## src/rtl/gl_imem_arbiter.sv

```systemverilog
// Single-port instruction BRAM arbiter: host writes > operand bursts > fetch reads.
// Optional fetch starvation guard enabled by defining GL_IMEM_STARVE_GUARD_EN.
module gl_imem_arbiter #(
  parameter int AW           = 32,
  parameter int DW           = 32,
  parameter int MAX_BURST    = 16,
  parameter int STARVE_LIMIT = 8
) (
  input  logic          clk,
  input  logic          reset,
  input  logic          f_req,
  input  logic [AW-1:0] f_addr,
  output logic          f_gnt,
  output logic          f_rvalid,
  input  logic          op_req,
  input  logic [AW-1:0] op_addr,
  input  logic [4:0]    op_len,
  output logic          op_gnt,
  output logic          op_rvalid,
  output logic          op_last,
  input  logic          host_req,
  input  logic [AW-1:0] host_addr,
  input  logic [DW-1:0] host_wdata,
  output logic          host_gnt,
  output logic          bram_en,
  output logic          bram_we,
  output logic [AW-1:0] bram_addr,
  output logic [DW-1:0] bram_din,
  input  logic [DW-1:0] bram_dout,
  output logic [DW-1:0] rdata,
  output logic          busy
);

  typedef enum logic {IDLE = 1'b0, BURST = 1'b1} state_e;

  localparam logic [4:0] MAX_LEN = 5'(MAX_BURST);

  state_e        state_q, state_d;
  logic [AW-1:0] base_q, base_d;
  logic [4:0]    len_q, len_d, cnt_q, cnt_d, len_eff;
  logic          f_tag_q, f_tag_d, op_tag_q, op_tag_d, last_q, last_d;
  logic [DW-1:0] rdata_q;
  logic          fetch_first, sel_op, sel_f;

`ifdef GL_IMEM_STARVE_GUARD_EN
  localparam int SW = $clog2(STARVE_LIMIT + 1);
  localparam logic [SW-1:0] STARVE_MAX = SW'(STARVE_LIMIT);
  logic [SW-1:0] starve_q;

  // saturating count of cycles fetch has waited without a grant
  always_ff @(posedge clk) begin
    if (!reset) begin
      starve_q <= '0;
    end else if (f_gnt) begin
      starve_q <= '0;
    end else if (f_req && (starve_q != STARVE_MAX)) begin
      starve_q <= starve_q + SW'(1);
    end else begin
      starve_q <= starve_q;
    end
  end

  assign fetch_first = (starve_q == STARVE_MAX);
`else
  assign fetch_first = 1'b0;
`endif

  // clamp requested length into 1..MAX_BURST
  always_comb begin
    len_eff = op_len;
    if (op_len == 5'd0) begin
      len_eff = 5'd1;
    end else if (op_len > MAX_LEN) begin
      len_eff = MAX_LEN;
    end else begin
      len_eff = op_len;
    end
  end

  // host always wins; a starved fetch may jump ahead of the operand reader
  assign sel_op = !host_req && op_req && !(fetch_first && f_req);
  assign sel_f  = !host_req && f_req && !sel_op;

  // arbitration, BRAM port drive and next-state logic
  always_comb begin
    state_d   = state_q;
    base_d    = base_q;
    len_d     = len_q;
    cnt_d     = cnt_q;
    f_tag_d   = 1'b0;
    op_tag_d  = 1'b0;
    last_d    = 1'b0;
    f_gnt     = 1'b0;
    op_gnt    = 1'b0;
    host_gnt  = 1'b0;
    bram_en   = 1'b0;
    bram_we   = 1'b0;
    bram_addr = '0;
    bram_din  = '0;
    if (!reset) begin
      state_d = IDLE;
      cnt_d   = 5'd0;
    end else begin
      case (state_q)
        IDLE: begin
          if (host_req) begin
            host_gnt  = 1'b1;
            bram_en   = 1'b1;
            bram_we   = 1'b1;
            bram_addr = host_addr;
            bram_din  = host_wdata;
          end else if (sel_op) begin
            op_gnt    = 1'b1;
            bram_en   = 1'b1;
            bram_addr = op_addr;
            op_tag_d  = 1'b1;
            base_d    = op_addr;
            len_d     = len_eff;
            if (len_eff == 5'd1) begin
              last_d = 1'b1;
            end else begin
              state_d = BURST;
              cnt_d   = 5'd1;
            end
          end else if (sel_f) begin
            f_gnt     = 1'b1;
            bram_en   = 1'b1;
            bram_addr = f_addr;
            f_tag_d   = 1'b1;
          end else begin
            bram_en = 1'b0;
          end
        end
        BURST: begin
          bram_en   = 1'b1;
          bram_addr = base_q + AW'(cnt_q);
          op_tag_d  = 1'b1;
          cnt_d     = cnt_q + 5'd1;
          if (cnt_q == (len_q - 5'd1)) begin
            last_d  = 1'b1;
            state_d = IDLE;
            cnt_d   = 5'd0;
          end else begin
            state_d = BURST;
          end
        end
        default: begin
          state_d = IDLE;
          cnt_d   = 5'd0;
        end
      endcase
    end
  end

  // state, burst context, read-return tags and read data capture
  always_ff @(posedge clk) begin
    if (!reset) begin
      state_q  <= IDLE;
      base_q   <= '0;
      len_q    <= 5'd0;
      cnt_q    <= 5'd0;
      f_tag_q  <= 1'b0;
      op_tag_q <= 1'b0;
      last_q   <= 1'b0;
      rdata_q  <= '0;
    end else begin
      state_q  <= state_d;
      base_q   <= base_d;
      len_q    <= len_d;
      cnt_q    <= cnt_d;
      f_tag_q  <= f_tag_d;
      op_tag_q <= op_tag_d;
      last_q   <= last_d;
      rdata_q  <= bram_dout;
    end
  end

  assign f_rvalid  = f_tag_q;
  assign op_rvalid = op_tag_q;
  assign op_last   = last_q;
  assign rdata     = rdata_q;
  assign busy      = (state_q == BURST);

endmodule
```

## config.mk

```make
export PLATFORM = asap7
export DESIGN_NAME = gl_imem_arbiter
export DESIGN_NICKNAME = d
export VERILOG_FILES = /design/src/rtl/gl_imem_arbiter.sv
export SDC_FILE = /design/constraint.sdc
export NUM_CORES = 1
export LEC_CHECK = 0
export BUFFER_PORTS_ARGS = -buffer_cell BUFx2_ASAP7_75t_R
export CAP_MARGIN = 30
export CORE_MARGIN = 1.5
export CORE_UTILIZATION = 35
export CORNER = BC
export DETAILED_ROUTE_END_ITERATION = 10
export GPL_ROUTABILITY_DRIVEN = 0
export HOLD_SLACK_MARGIN = 12.0
export SLEW_MARGIN = 20
export SYNTH_ARGS = -nofsm -noshare
export SYNTH_HDL_FRONTEND = slang
export SYNTH_SLANG_ARGS = --single-unit
```

## constraint.sdc

```tcl
# times in ps, capacitances in fF
create_clock -name clk -period 725 [get_ports clk]
set_clock_uncertainty 10 [all_clocks]
set_input_delay 72.5 -clock clk [delete_from_list [all_inputs] [get_ports clk]]
set_output_delay 72.5 -clock clk [all_outputs]
set_load 2 [all_outputs]
```

# Word level (Yosys, flattened, before mapping)
# Index checks and enable logic that the tools add are counted.
# totals
reg_bits	78
wordCells	69
# op_classes
muxes	42
magnitude_cmp	1
n_addsub	3
n_bitwise	2
n_eq_ne	5
reduce_logical	8
# ops
cell	count
$mux W32	7
$pmux W32 S2	1
$add A32 B5 Y32	1
$mux W5	6
$mux W1	23
$pmux W5 S2	1
$pmux W1 S2	4
$ne A2 B2 Y1 const B	3
$reduce_and A3 Y1	2
$add A5 B1 Y5 const B	1
$eq A5 B1 Y1 const B	1
$eq A5 B5 Y1	1
$gt A5 B5 Y1 const B	1
$logic_not A5 Y1	1
$sub A5 B1 Y5 const B	1
$logic_and A1 B1 Y1	3
$logic_not A1 Y1	2
$not A1 Y1	2

# Logic depth before layout (Yosys ltp)
# Gate-level depths: netlist of run 1.
# logic_depth
ltp_word	9
depth_mapped	8

# Worst setup path after synthesis of run 1
# No wires, ideal clock.
# synth_timing
path_type	in2out
startpoint	in host_req
endpoint	out bram_addr[27]
slack_ps	418.0
path_stages	7
arrival_time_ps	224.5
cell_sequence	BUFx2 INVx1 AND2x2 BUFx2 AO222x2 OA21x2 OA211x2
# synth_via
elab_chain_len	9
word_cells_on_any_way	10
# synth_rtl
item	line	rtl
start, declared	21	input logic host_req,
$logic_not A1 Y1	81, 82	
$logic_and A1 B1 Y1	81	assign sel_op = !host_req && op_req && !(fetch_first && f_req);
$logic_not A1 Y1	82	assign sel_f = !host_req && f_req && !sel_op;
$logic_and A1 B1 Y1	82	
$mux W32	125	end else if (sel_f) begin
$mux W32	112	end else if (sel_op) begin
$mux W32 (*)	106	if (host_req) begin
$pmux W32 S2 (*)	104	case (state_q)
$mux W32 (*)	100	if (!reset) begin
end, declared	27	output logic [AW-1:0] bram_addr,
# Mark *: on every way between the ends. The rest lies on a longest branch, timed or not.

# Worst setup path after layout of run 1
# layout_timing
startpoint	reg state_q (netlist: busy)
endpoint	out bram_addr[26]
# layout_via
elab_chain_len	3
# layout_rtl
item	line	rtl
start, declared	38	state_e state_q, state_d;
start signal, assigned	167	state_q <= state_d;
$not A1 Y1 (no source line)	--	
$pmux W32 S2 (*)	104	
$mux W32 (*)	100	
# Marked as above.

==> results of run 1 <==
cell families (layout without fill, tap and decap cells):
logic type,after synthesis,after routing
AND/OR/NAND/NOR,256,256
XOR/XNOR,22,22
adder cells (fa/ha/maj),4,4
buffers and inverters,112,345
flip-flops,78,78
AO/OA/AOI/OAI,158,158
per-stage QoR:
step	worst slack (ps)	cells	hold WS, ps	power, W
after floorplan	418	630	45.0	0.000268
after global placement	267	954	48.2	0.000311
after detailed placement	268	954	47.9	0.000312
after CTS	212	970	20.9	0.000476
after global routing	248	971	18.8	0.000486
final	256	971	22.3	0.000473
cells in the final DEF (no fill, tap or decap), drive strengths merged, types with 4 or more instances in the layout:
cell type,synthesis,final
NAND2,51,51
AND3,26,26
AO21,18,18
AO221,26,26
INV,53,54
DFFHQN,78,78
AND4,8,8
OR4,22,22
OR3,23,23
OR5,10,10
AO222,5,5
AND5,4,4
AND2,81,81
BUF,59,291
OA21,31,31
XNOR2,12,12
XOR2,10,10
NOR2,15,15
OR2,12,12
OA211,59,59
OAI21,8,8
NOR3,4,4
worst max-delay path, delay by kind of cell (launching register included):
kind | cells | cell delay [ps]
buffers and inverters | 3 | 104
DFF | 1 | 83
AOI/OAI and AO/OA | 3 | 111
where the power goes:
part | internal [W] | switching, W | total (W)
Clock | 0.000105 | 0.0000620 | 0.000167
Sequential | 0.000171 | 0.0000123 | 0.000184
Combinational | 0.0000713 | 0.0000509 | 0.000122
sequential cells by signal (all words and copies together), names as in the netlist:
name,count
rdata,32
op_rvalid,1
len_q,5
op_last,1
cnt_q,5
f_rvalid,1
base_q,32
busy,1
worst paths after layout:
check,startpoint,endpoint,slack (ps),cells past startpoint
setup / recovery,busy,bram_addr[26],256,6
hold / removal,bram_dout[5],rdata[5],22,2
setup reg to reg,busy,base_q[11],340,4
hold reg to reg,len_q[4],len_q[4],48,2
metal layers:
layer	global-route usage [%]	share of wire [%]	routed length, um	up-vias
M1	-	-	-	2686
M2	19.7	40	972	3524
M3	16.5	43	1050	459
M4	5.12	13	311	118
M5	2.87	4.6	112	0
M6	0	0	0	0
M7	0	0	0	-
cell type report:
cell class                      instances  area [sq um]
Timing Repair Buffer                  276          20.3
Multi-Input combinational cell        440          46.6
Tap cell                              108          3.15
Inverter                               53          2.33
Clock inverter                          1        0.0729
Fill cell                            1141           117
Sequential cell                        78          22.7
Clock buffer                           15          2.77
==> results.json, run 1 <==
{
  "avgSynthCellArea_sq_um": 0.121,
  "first_global_vias": 6317,
  "cts_hold_buf": 0,
  "fin_setup_tns_ps": 0,
  "htree_levels": 3,
  "grt-ovfl-total": 0,
  "vias": 6787,
  "nets": 1029,
  "cp-start-kind": "flip-flop",
  "cts.sinks": 78,
  "hold_violations": 0,
  "hpwl_um": 1870,
  "cts_setup_buffers": 0,
  "synth_largest_area_cell": "DFFHQNx1",
  "io_pins": 275,
  "status": "complete, no violations",
  "drt-initial-drc-count": 156,
  "ys_seq_area_share_pct": 29.8,
  "fmax_mhz": 2130,
  "row_count": 54,
  "num_antenna_cells": 0,
  "setup-violations-final": 0,
  "vias_per_cell": 6.99,
  "io_buffers": 274,
  "period_share_pct": 64.7,
  "p_leak_nw": 62.1,
  "core_area_sq_um": 215,
  "root_buffer": "BUFx4",
  "layout-area-overhead-vs-synth_pct": 28.1,
  "ys.flop_type": "DFFHQNx1",
  "drc": 0,
  "worst_path_max_delay_cell": "DFFHQNx1",
  "grt_max_degree": 63,
  "yosys_warnings": 1,
  "fin_crit_ps": 469,
  "yosys.area_share.adder_pct": 0.782,
  "synth-simple-area-share_pct": 31.0,
  "synth_compound_area_share_pct": 24.5,
  "start_util_pct": 35.6,
  "crit_chain": "INVx2 > OA211x2 > INVx1 > OA211x2 > OA211x2 > BUFx2",
  "cp.required_ps": 643,
  "drv_cap": 0,
  "synth_most_common_cell": "AND2x2",
  "synth_area_leaders": "DFFHQNx1 (30%), AND2x2 (9.3%), OA211x2 (9.0%)",
  "final_area_sq_um": 97.9,
  "peakVddDrop_v": 0.00169,
  "synth_comb_area_leader": "simple AND/OR/NAND/NOR gates",
  "drive_gt1_share_pct": 59.4,
  "final-max-slew-violation-count": 0,
  "dieHeight_um": 17.8,
  "synth_seq_cells": 78,
  "yosys.area.top_type_share_pct": 29.8,
  "numCtsBuffers": 9,
  "dr.pass1.iters": 4,
  "arrival_ps": 386,
  "synth_common_cells": "AND2x2 (81), DFFHQNx1 (78), OA211x2 (59)",
  "synthDistinctLibCells": 40,
  "utilization_pct": 45.6,
  "hold_path.class": "in2reg",
  "placed_area_sq_um": 94.9,
  "crit_top_cell": "OA211x2",
  "ctsResizeCount": 0,
  "synthArstFlopShare_pct": 0,
  "rsz0062_at_grt": "false",
  "cpPeakStageDelay_ps": 83,
  "synth_xor_area_share_pct": 4.65,
  "clk_path_buf_depth": 2,
  "die_width_um": 17.8,
  "routed_wl_um": 2450,
  "maxSlewHeadroom_pct": 33.7,
  "grt_pass1_wl_um": 3620,
  "synth_cells": 630,
  "endpoint_kind": "primary output",
  "tightest_slew_ps": 212,
  "clock_latency_ps": 48,
  "die_area_sq_um": 316,
  "crit_path_max_fanout": 59,
  "critPathKind": "reg2out",
  "syn-cell-area_sq_um": 76.4,
  "grt_usage_pct": 8.98,
  "syn-num-nets": 801,
  "ant_nets": 0,
  "powerDensity_mw_per_mm2": 4830,
  "path_clk_slew_ps": 21,
  "cts_tree": "built",
  "wl_per_cell_um": 2.52
}
(Power assumes the default switching activity.)
==> inputs of run 2 (changes only) <==
ABC_AREA = 1   (was not set)
clock period = 409 ps   (was 725 ps; I/O delays follow)
==> run 2 against run 1 <==
  * Die area is 6.4% higher
  * Count of clock-buffer cells in the layout is 4 lower
  * Hold slack got worse by 8.0 ps
  * Largest cell class unchanged
==> results.json, run 2 <==
{
  "setup-violations-final": 0,
  "drc": 0,
  "synth_seq_cells": 78,
  "final_area_sq_um": 117,
  "min_from": "bram_dout[25]",
  "die_width_um": 18.3,
  "fin_crit_ps": 376,
  "final_common_cell": "BUFx2",
  "yosys.area.top_type_share_pct": 27.6,
  "r2r_start": "busy",
  "endpoint_kind": "primary output",
  "hpwl_um": 1960,
  "dp_cells": 1054,
  "peakVddDrop_v": 0.00304,
  "hold_violations": 0,
  "p_leak_nw": 70.1,
  "io_pins": 275,
  "powerDensity_mw_per_mm2": 7160,
  "numCtsBuffers": 9,
  "fin_ws_ps": 32.8,
  "fin_setup_tns_ps": 0,
  "drt-initial-drc-count": 151,
  "rr_endpoint": "len_q[3]",
  "grt_pass1_wl_um": 3770,
  "synth_cells": 709,
  "yosys_warnings": 1,
  "synth_largest_area_cell": "DFFHQNx1",
  "synth_xor_area_share_pct": 4.09,
  "die_area_sq_um": 336,
  "cts_setup_buffers": 0,
  "fmax_mhz": 2660,
  "start_util_pct": 35.7,
  "critical_path.startpoint": "cnt_q[0]",
  "synthDistinctLibCells": 30,
  "worstRegToRegCells": 5,
  "clock_latency_ps": 50,
  "synth_comb_area_leader": "compound AO/OA/AOI/OAI gates",
  "ys.flop_type": "DFFHQNx1",
  "crit_path_max_fanout": 9,
  "status": "complete, no violations",
  "path_clk_slew_ps": 22,
  "first_global_vias": 7152,
  "worst-r2r-setup-slack_ps": 145,
  "grt-ovfl-total": 0,
  "arrival_ps": 325,
  "layout-area-overhead-vs-synth_pct": 41.5,
  "tightest_slew_ps": 149,
  "drive_gt1_share_pct": 55.4,
  "synth_common_cells": "AND2x2 (82), INVx1 (82), DFFHQNx1 (78), NAND2x1 (78), AOI21x1 (70)",
  "final-max-slew-violation-count": 0,
  "vias": 7517,
  "cts_tree": "built",
  "syn-cell-area_sq_um": 82.4,
  "io_buffers": 274,
  "critPathKind": "reg2out",
  "whs_ps": 14.2,
  "htree_levels": 3,
  "intPower_w": 0.000572,
  "dieHeight_um": 18.3,
  "clockPowerShare_pct": 31.1,
  "placed_area_sq_um": 103,
  "ys_seq_area_share_pct": 27.6,
  "ctsResizeCount": 0,
  "nets": 1273,
  "avgSynthCellArea_sq_um": 0.116,
  "num_antenna_cells": 0,
  "cp.required_ps": 358,
  "final_cell_mix": "BUFx2 (423), AND2x2 (82), INVx1 (80)",
  "p_switching_w": 0.000263,
  "synth-simple-area-share_pct": 27.5,
  "synth_compound_area_share_pct": 31.6,
  "grt_max_degree": 42,
  "row_count": 56,
  "yosys.area_share.adder_pct": 0.248,
  "drv_cap": 0,
  "grt_usage_pct": 8.70,
  "clk_path_buf_depth": 2,
  "dr.pass1.iters": 4,
  "vias_per_cell": 6.17,
  "swShare_pct": 31.5,
  "root_buffer": "BUFx4",
  "dp_slack_ps": 88.9,
  "synth_area_leaders": "DFFHQNx1 (28%), AOI21x1 (9.9%), AND2x2 (8.7%)",
  "cp-start-kind": "flip-flop",
  "wl_per_cell_um": 2.06,
  "hold_path.class": "in2reg",
  "syn-num-nets": 880,
  "routed_wl_um": 2520,
  "maxSlewHeadroom_pct": 53.4,
  "synthArstFlopShare_pct": 0,
  "sequentialPowerShare_pct": 38.2,
  "fin_cells": 1219,
  "period_share_pct": 92.0,
  "rsz0062_at_grt": "false",
  "p_comb_share_pct": 30.7,
  "cts.sinks": 78,
  "ant_nets": 0,
  "setup.worst_path.end": "bram_addr[14]",
  "core_area_sq_um": 231
}
run 2: stage by stage:
step | power [W] | utilization [%]
finish | 0.000835 | 50.5
floorplan | 0.000479 | -
detailed placement | 0.000556 | 44.5
CTS | 0.000838 | 50.2
global placement | 0.000555 | 44.5
global route | 0.000859 | 50.5
run 2: power groups by stage:
stage / Sequential [W] / Clock, W / Combinational, W
after global placement: 0.000330 / 0 / 0.000225
after floorplan: 0.000324 / 0 / 0.000154
final: 0.000319 / 0.000260 / 0.000256
after CTS: 0.000319 / 0.000263 / 0.000256
after detailed placement: 0.000330 / 0 / 0.000226
after global routing: 0.000320 / 0.000271 / 0.000268
run 2: critical path, stage by stage, from the launching register on:
cell      delay (ps)
DFFHQNx1          66
NOR2x1            26
FAx1              28
INVx1             17
NAND3x1           21
NAND2x1           17
AO21x1            30
NAND2x1           13
XOR2x2            27
AOI21x1            7
BUFx2             20
run 2: how the worst min path moves through the flow:
stage / to / slack (ps) / cells past startpoint
4_1_cts: rdata[8] / 12 / 4
3_5_place_dp: base_q[31] / 40 / 2
3_3_place_gp: base_q[31] / 41 / 2
2_1_floorplan: rdata[0] / 33 / 1
6_report: rdata[25] / 14 / 4
5_1_grt: len_q[0] / 12 / 3
run 2: final cells by class:
type                       instances  area (sq um)
multi-input combinational        499          52.3
clock buffer                      11          1.79
timing repair buffer             431          31.6
inverter                          83          3.67
tap                              112          3.27
fill                            1252           114
clock inverter                     5          1.21
sequential                        78          22.7
run 2: routing by layer:
layer / track usage [%] / vias up / part of all wire, % / wire, um
M5: 3.07 / 0 / 4.8 / 120
M6: 0 / 0 / 0 / 0
M7: 0 / - / 0 / 0
M2: 21.3 / 3850 / 43 / 1090
M4: 3.53 / 100 / 11 / 271
M3: 15.0 / 451 / 41 / 1040
M1: - / 3116 / - / -
run 2: logic make-up after synthesis:
| group | count (synthesis) |
|---|---|
| AND/OR/NAND/NOR | 244 |
| AO/OA/AOI/OAI | 233 |
| buffers and inverters | 132 |
| flip-flops | 78 |
| XOR/XNOR | 21 |
| adder cells (fa/ha/maj) | 1 |
run 2: what timing repair did:
| action | CTS | global route |
|---|---|---|
| hold endpoints to repair | 65 | 8 |
| setup endpoints to repair | 0 | 0 |
| hold buffers | 141 | 8 |
==> inputs of run 3 (changes only) <==
ABC_AREA = not set   (was 1)
CORE_MARGIN = 1   (was 1.5)
PLACE_DENSITY = 0.65   (was not set)
==> run 3 against run 2 <==
  * Non-clock buffer count shrank 42
  * Core utilization down 1.1 points
  * Largest cell class unchanged
  * Count of clock-buffer cells in the layout grew 4
  * Via count increased by 0.11%
  * Sequential power up 2%
  * Critical path type unchanged
  * Die area is 16% lower
  * Sequential cell count stayed put
  * Final cell count down 11%
==> results.json, run 3 (synthesis results as in run 1) <==
{
  "drive_gt1_share_pct": 64.1,
  "hold_violations": 0,
  "setup-violations-final": 0,
  "cts_tree": "built",
  "peakVddDrop_v": 0.00213,
  "dieHeight_um": 16.8,
  "worstRegToRegCells": 6,
  "drv_cap": 0,
  "tightest_slew_ps": 166,
  "start_util_pct": 35.6,
  "grt_pass1_wl_um": 3640,
  "worst-r2r-setup-slack_ps": 169,
  "fin_setup_tns_ps": 0,
  "r2r_start": "busy",
  "vias": 7525,
  "nets": 1142,
  "crit_path_max_fanout": 19,
  "cp-start-kind": "flip-flop",
  "rsz0062_at_grt": "false",
  "clock_latency_ps": 47,
  "io_pins": 275,
  "dp_slack_ps": 98.5,
  "io_buffers": 274,
  "die_width_um": 16.8,
  "final-max-slew-violation-count": 0,
  "drt-initial-drc-count": 222,
  "numCtsBuffers": 9,
  "fin_crit_ps": 365,
  "status": "complete, no violations",
  "grt_max_degree": 83,
  "fin_ws_ps": 43.8,
  "core_area_sq_um": 215,
  "cp.required_ps": 358,
  "final_cell_mix": "BUFx2 (382), AND2x2 (81), DFFHQNx1 (78)",
  "setup.worst_path.end": "bram_addr[27]",
  "die_area_sq_um": 282,
  "grt_usage_pct": 10.1,
  "final_common_cell": "BUFx2",
  "critPathKind": "reg2out",
  "ant_nets": 0,
  "endpoint_kind": "primary output",
  "period_share_pct": 89.3,
  "dr.pass1.iters": 4,
  "first_global_vias": 7155,
  "fillers": 1144,
  "htree_levels": 3,
  "grt-ovfl-total": 0,
  "arrival_ps": 314,
  "drc": 0,
  "hpwl_um": 1730,
  "row_count": 54,
  "maxSlewHeadroom_pct": 48.2,
  "dp_cells": 961,
  "cts.sinks": 78,
  "whs_ps": 13.5,
  "powerDensity_mw_per_mm2": 7970,
  "critical_path.startpoint": "cnt_q[4]",
  "cts_setup_buffers": 0,
  "layout-area-overhead-vs-synth_pct": 38.7,
  "routed_wl_um": 2400,
  "hold_path.class": "in2reg",
  "path_clk_slew_ps": 20,
  "wl_per_cell_um": 2.21,
  "vias_per_cell": 6.94,
  "root_buffer": "BUFx4",
  "clk_path_buf_depth": 2,
  "num_antenna_cells": 0,
  "p_leak_nw": 66.9,
  "fin_cells": 1084,
  "rr_endpoint": "len_q[0]",
  "fmax_mhz": 2740
}
run 3: changes by cell type in the layout (fill, tap and decap cells not counted), sizes merged, moves of 16 or more:
cell,change
OR3,+23
AOI22,-18
OA211,+47
INV,-31
NAND2,-29
BUF,-38
AO21,-30
OAI21,-16
NOR2,-31
AOI21,-67
OR4,+19
run 3: layout make-up:
type	instances	area (sq um)	area share, %
inverter	53	2.33	2.20
clock inverter	1	0.102	0.0963
timing repair buffer	389	28.5	26.9
multi-input combinational	440	46.6	43.9
clock buffer	15	2.57	2.42
tap	108	3.15	2.97
sequential	78	22.7	21.5
run 3: worst max-delay path, stage by stage (launching register included):
cell and delay (ps):
DFFHQNx1 61, XNOR2x1 26, OR5x2 49, AO21x1 19, BUFx3 28, OR5x1 36
OA211x2 26, BUFx2 16
run 3: per-layer routing:
layer	routed length [um]	global-route usage, %	share of wire, %
M3	1070	19.0	44
M5	168	4.28	7.0
M2	894	22.5	37
M4	268	3.63	11
M7	0	0	0
M6	0	0	0
run 3: report_power, final:
group | switching (W) | internal (W)
clock network | 0.000110 | 0.000172
registers | 0.0000204 | 0.000304
logic | 0.0000978 | 0.000142
total | 0.000228 | 0.000617
run 3: metrics by stage:
step | total power [W] | area, sq um | util (%)
2_1_floorplan | 0.000475 | 76.4 | -
3_3_place_gp | 0.000549 | 95.6 | 44.5
3_5_place_dp | 0.000550 | 95.6 | 44.5
4_1_cts | 0.000847 | 106 | 49.1
5_1_grt | 0.000867 | 106 | 49.3
6_report | 0.000845 | 106 | 49.3
run 3: repair_timing:
item | CTS | global route
hold buffers | 100 | 7
gates resized for setup | 0 | 0
hold endpoints to repair | 65 | 7
run 3: worst min-delay path by stage:
stage                       endpoint  cells after the start  slack, ps     startpoint
after floorplan             rdata[0]                      1         33   bram_dout[0]
after global placement     rdata[30]                      2         45  bram_dout[30]
after detailed placement   rdata[25]                      2         45  bram_dout[25]
after CTS                 base_q[16]                      3         12    op_addr[16]
after global routing       base_q[5]                      3         12     op_addr[5]
final                     base_q[13]                      3         14    op_addr[13]
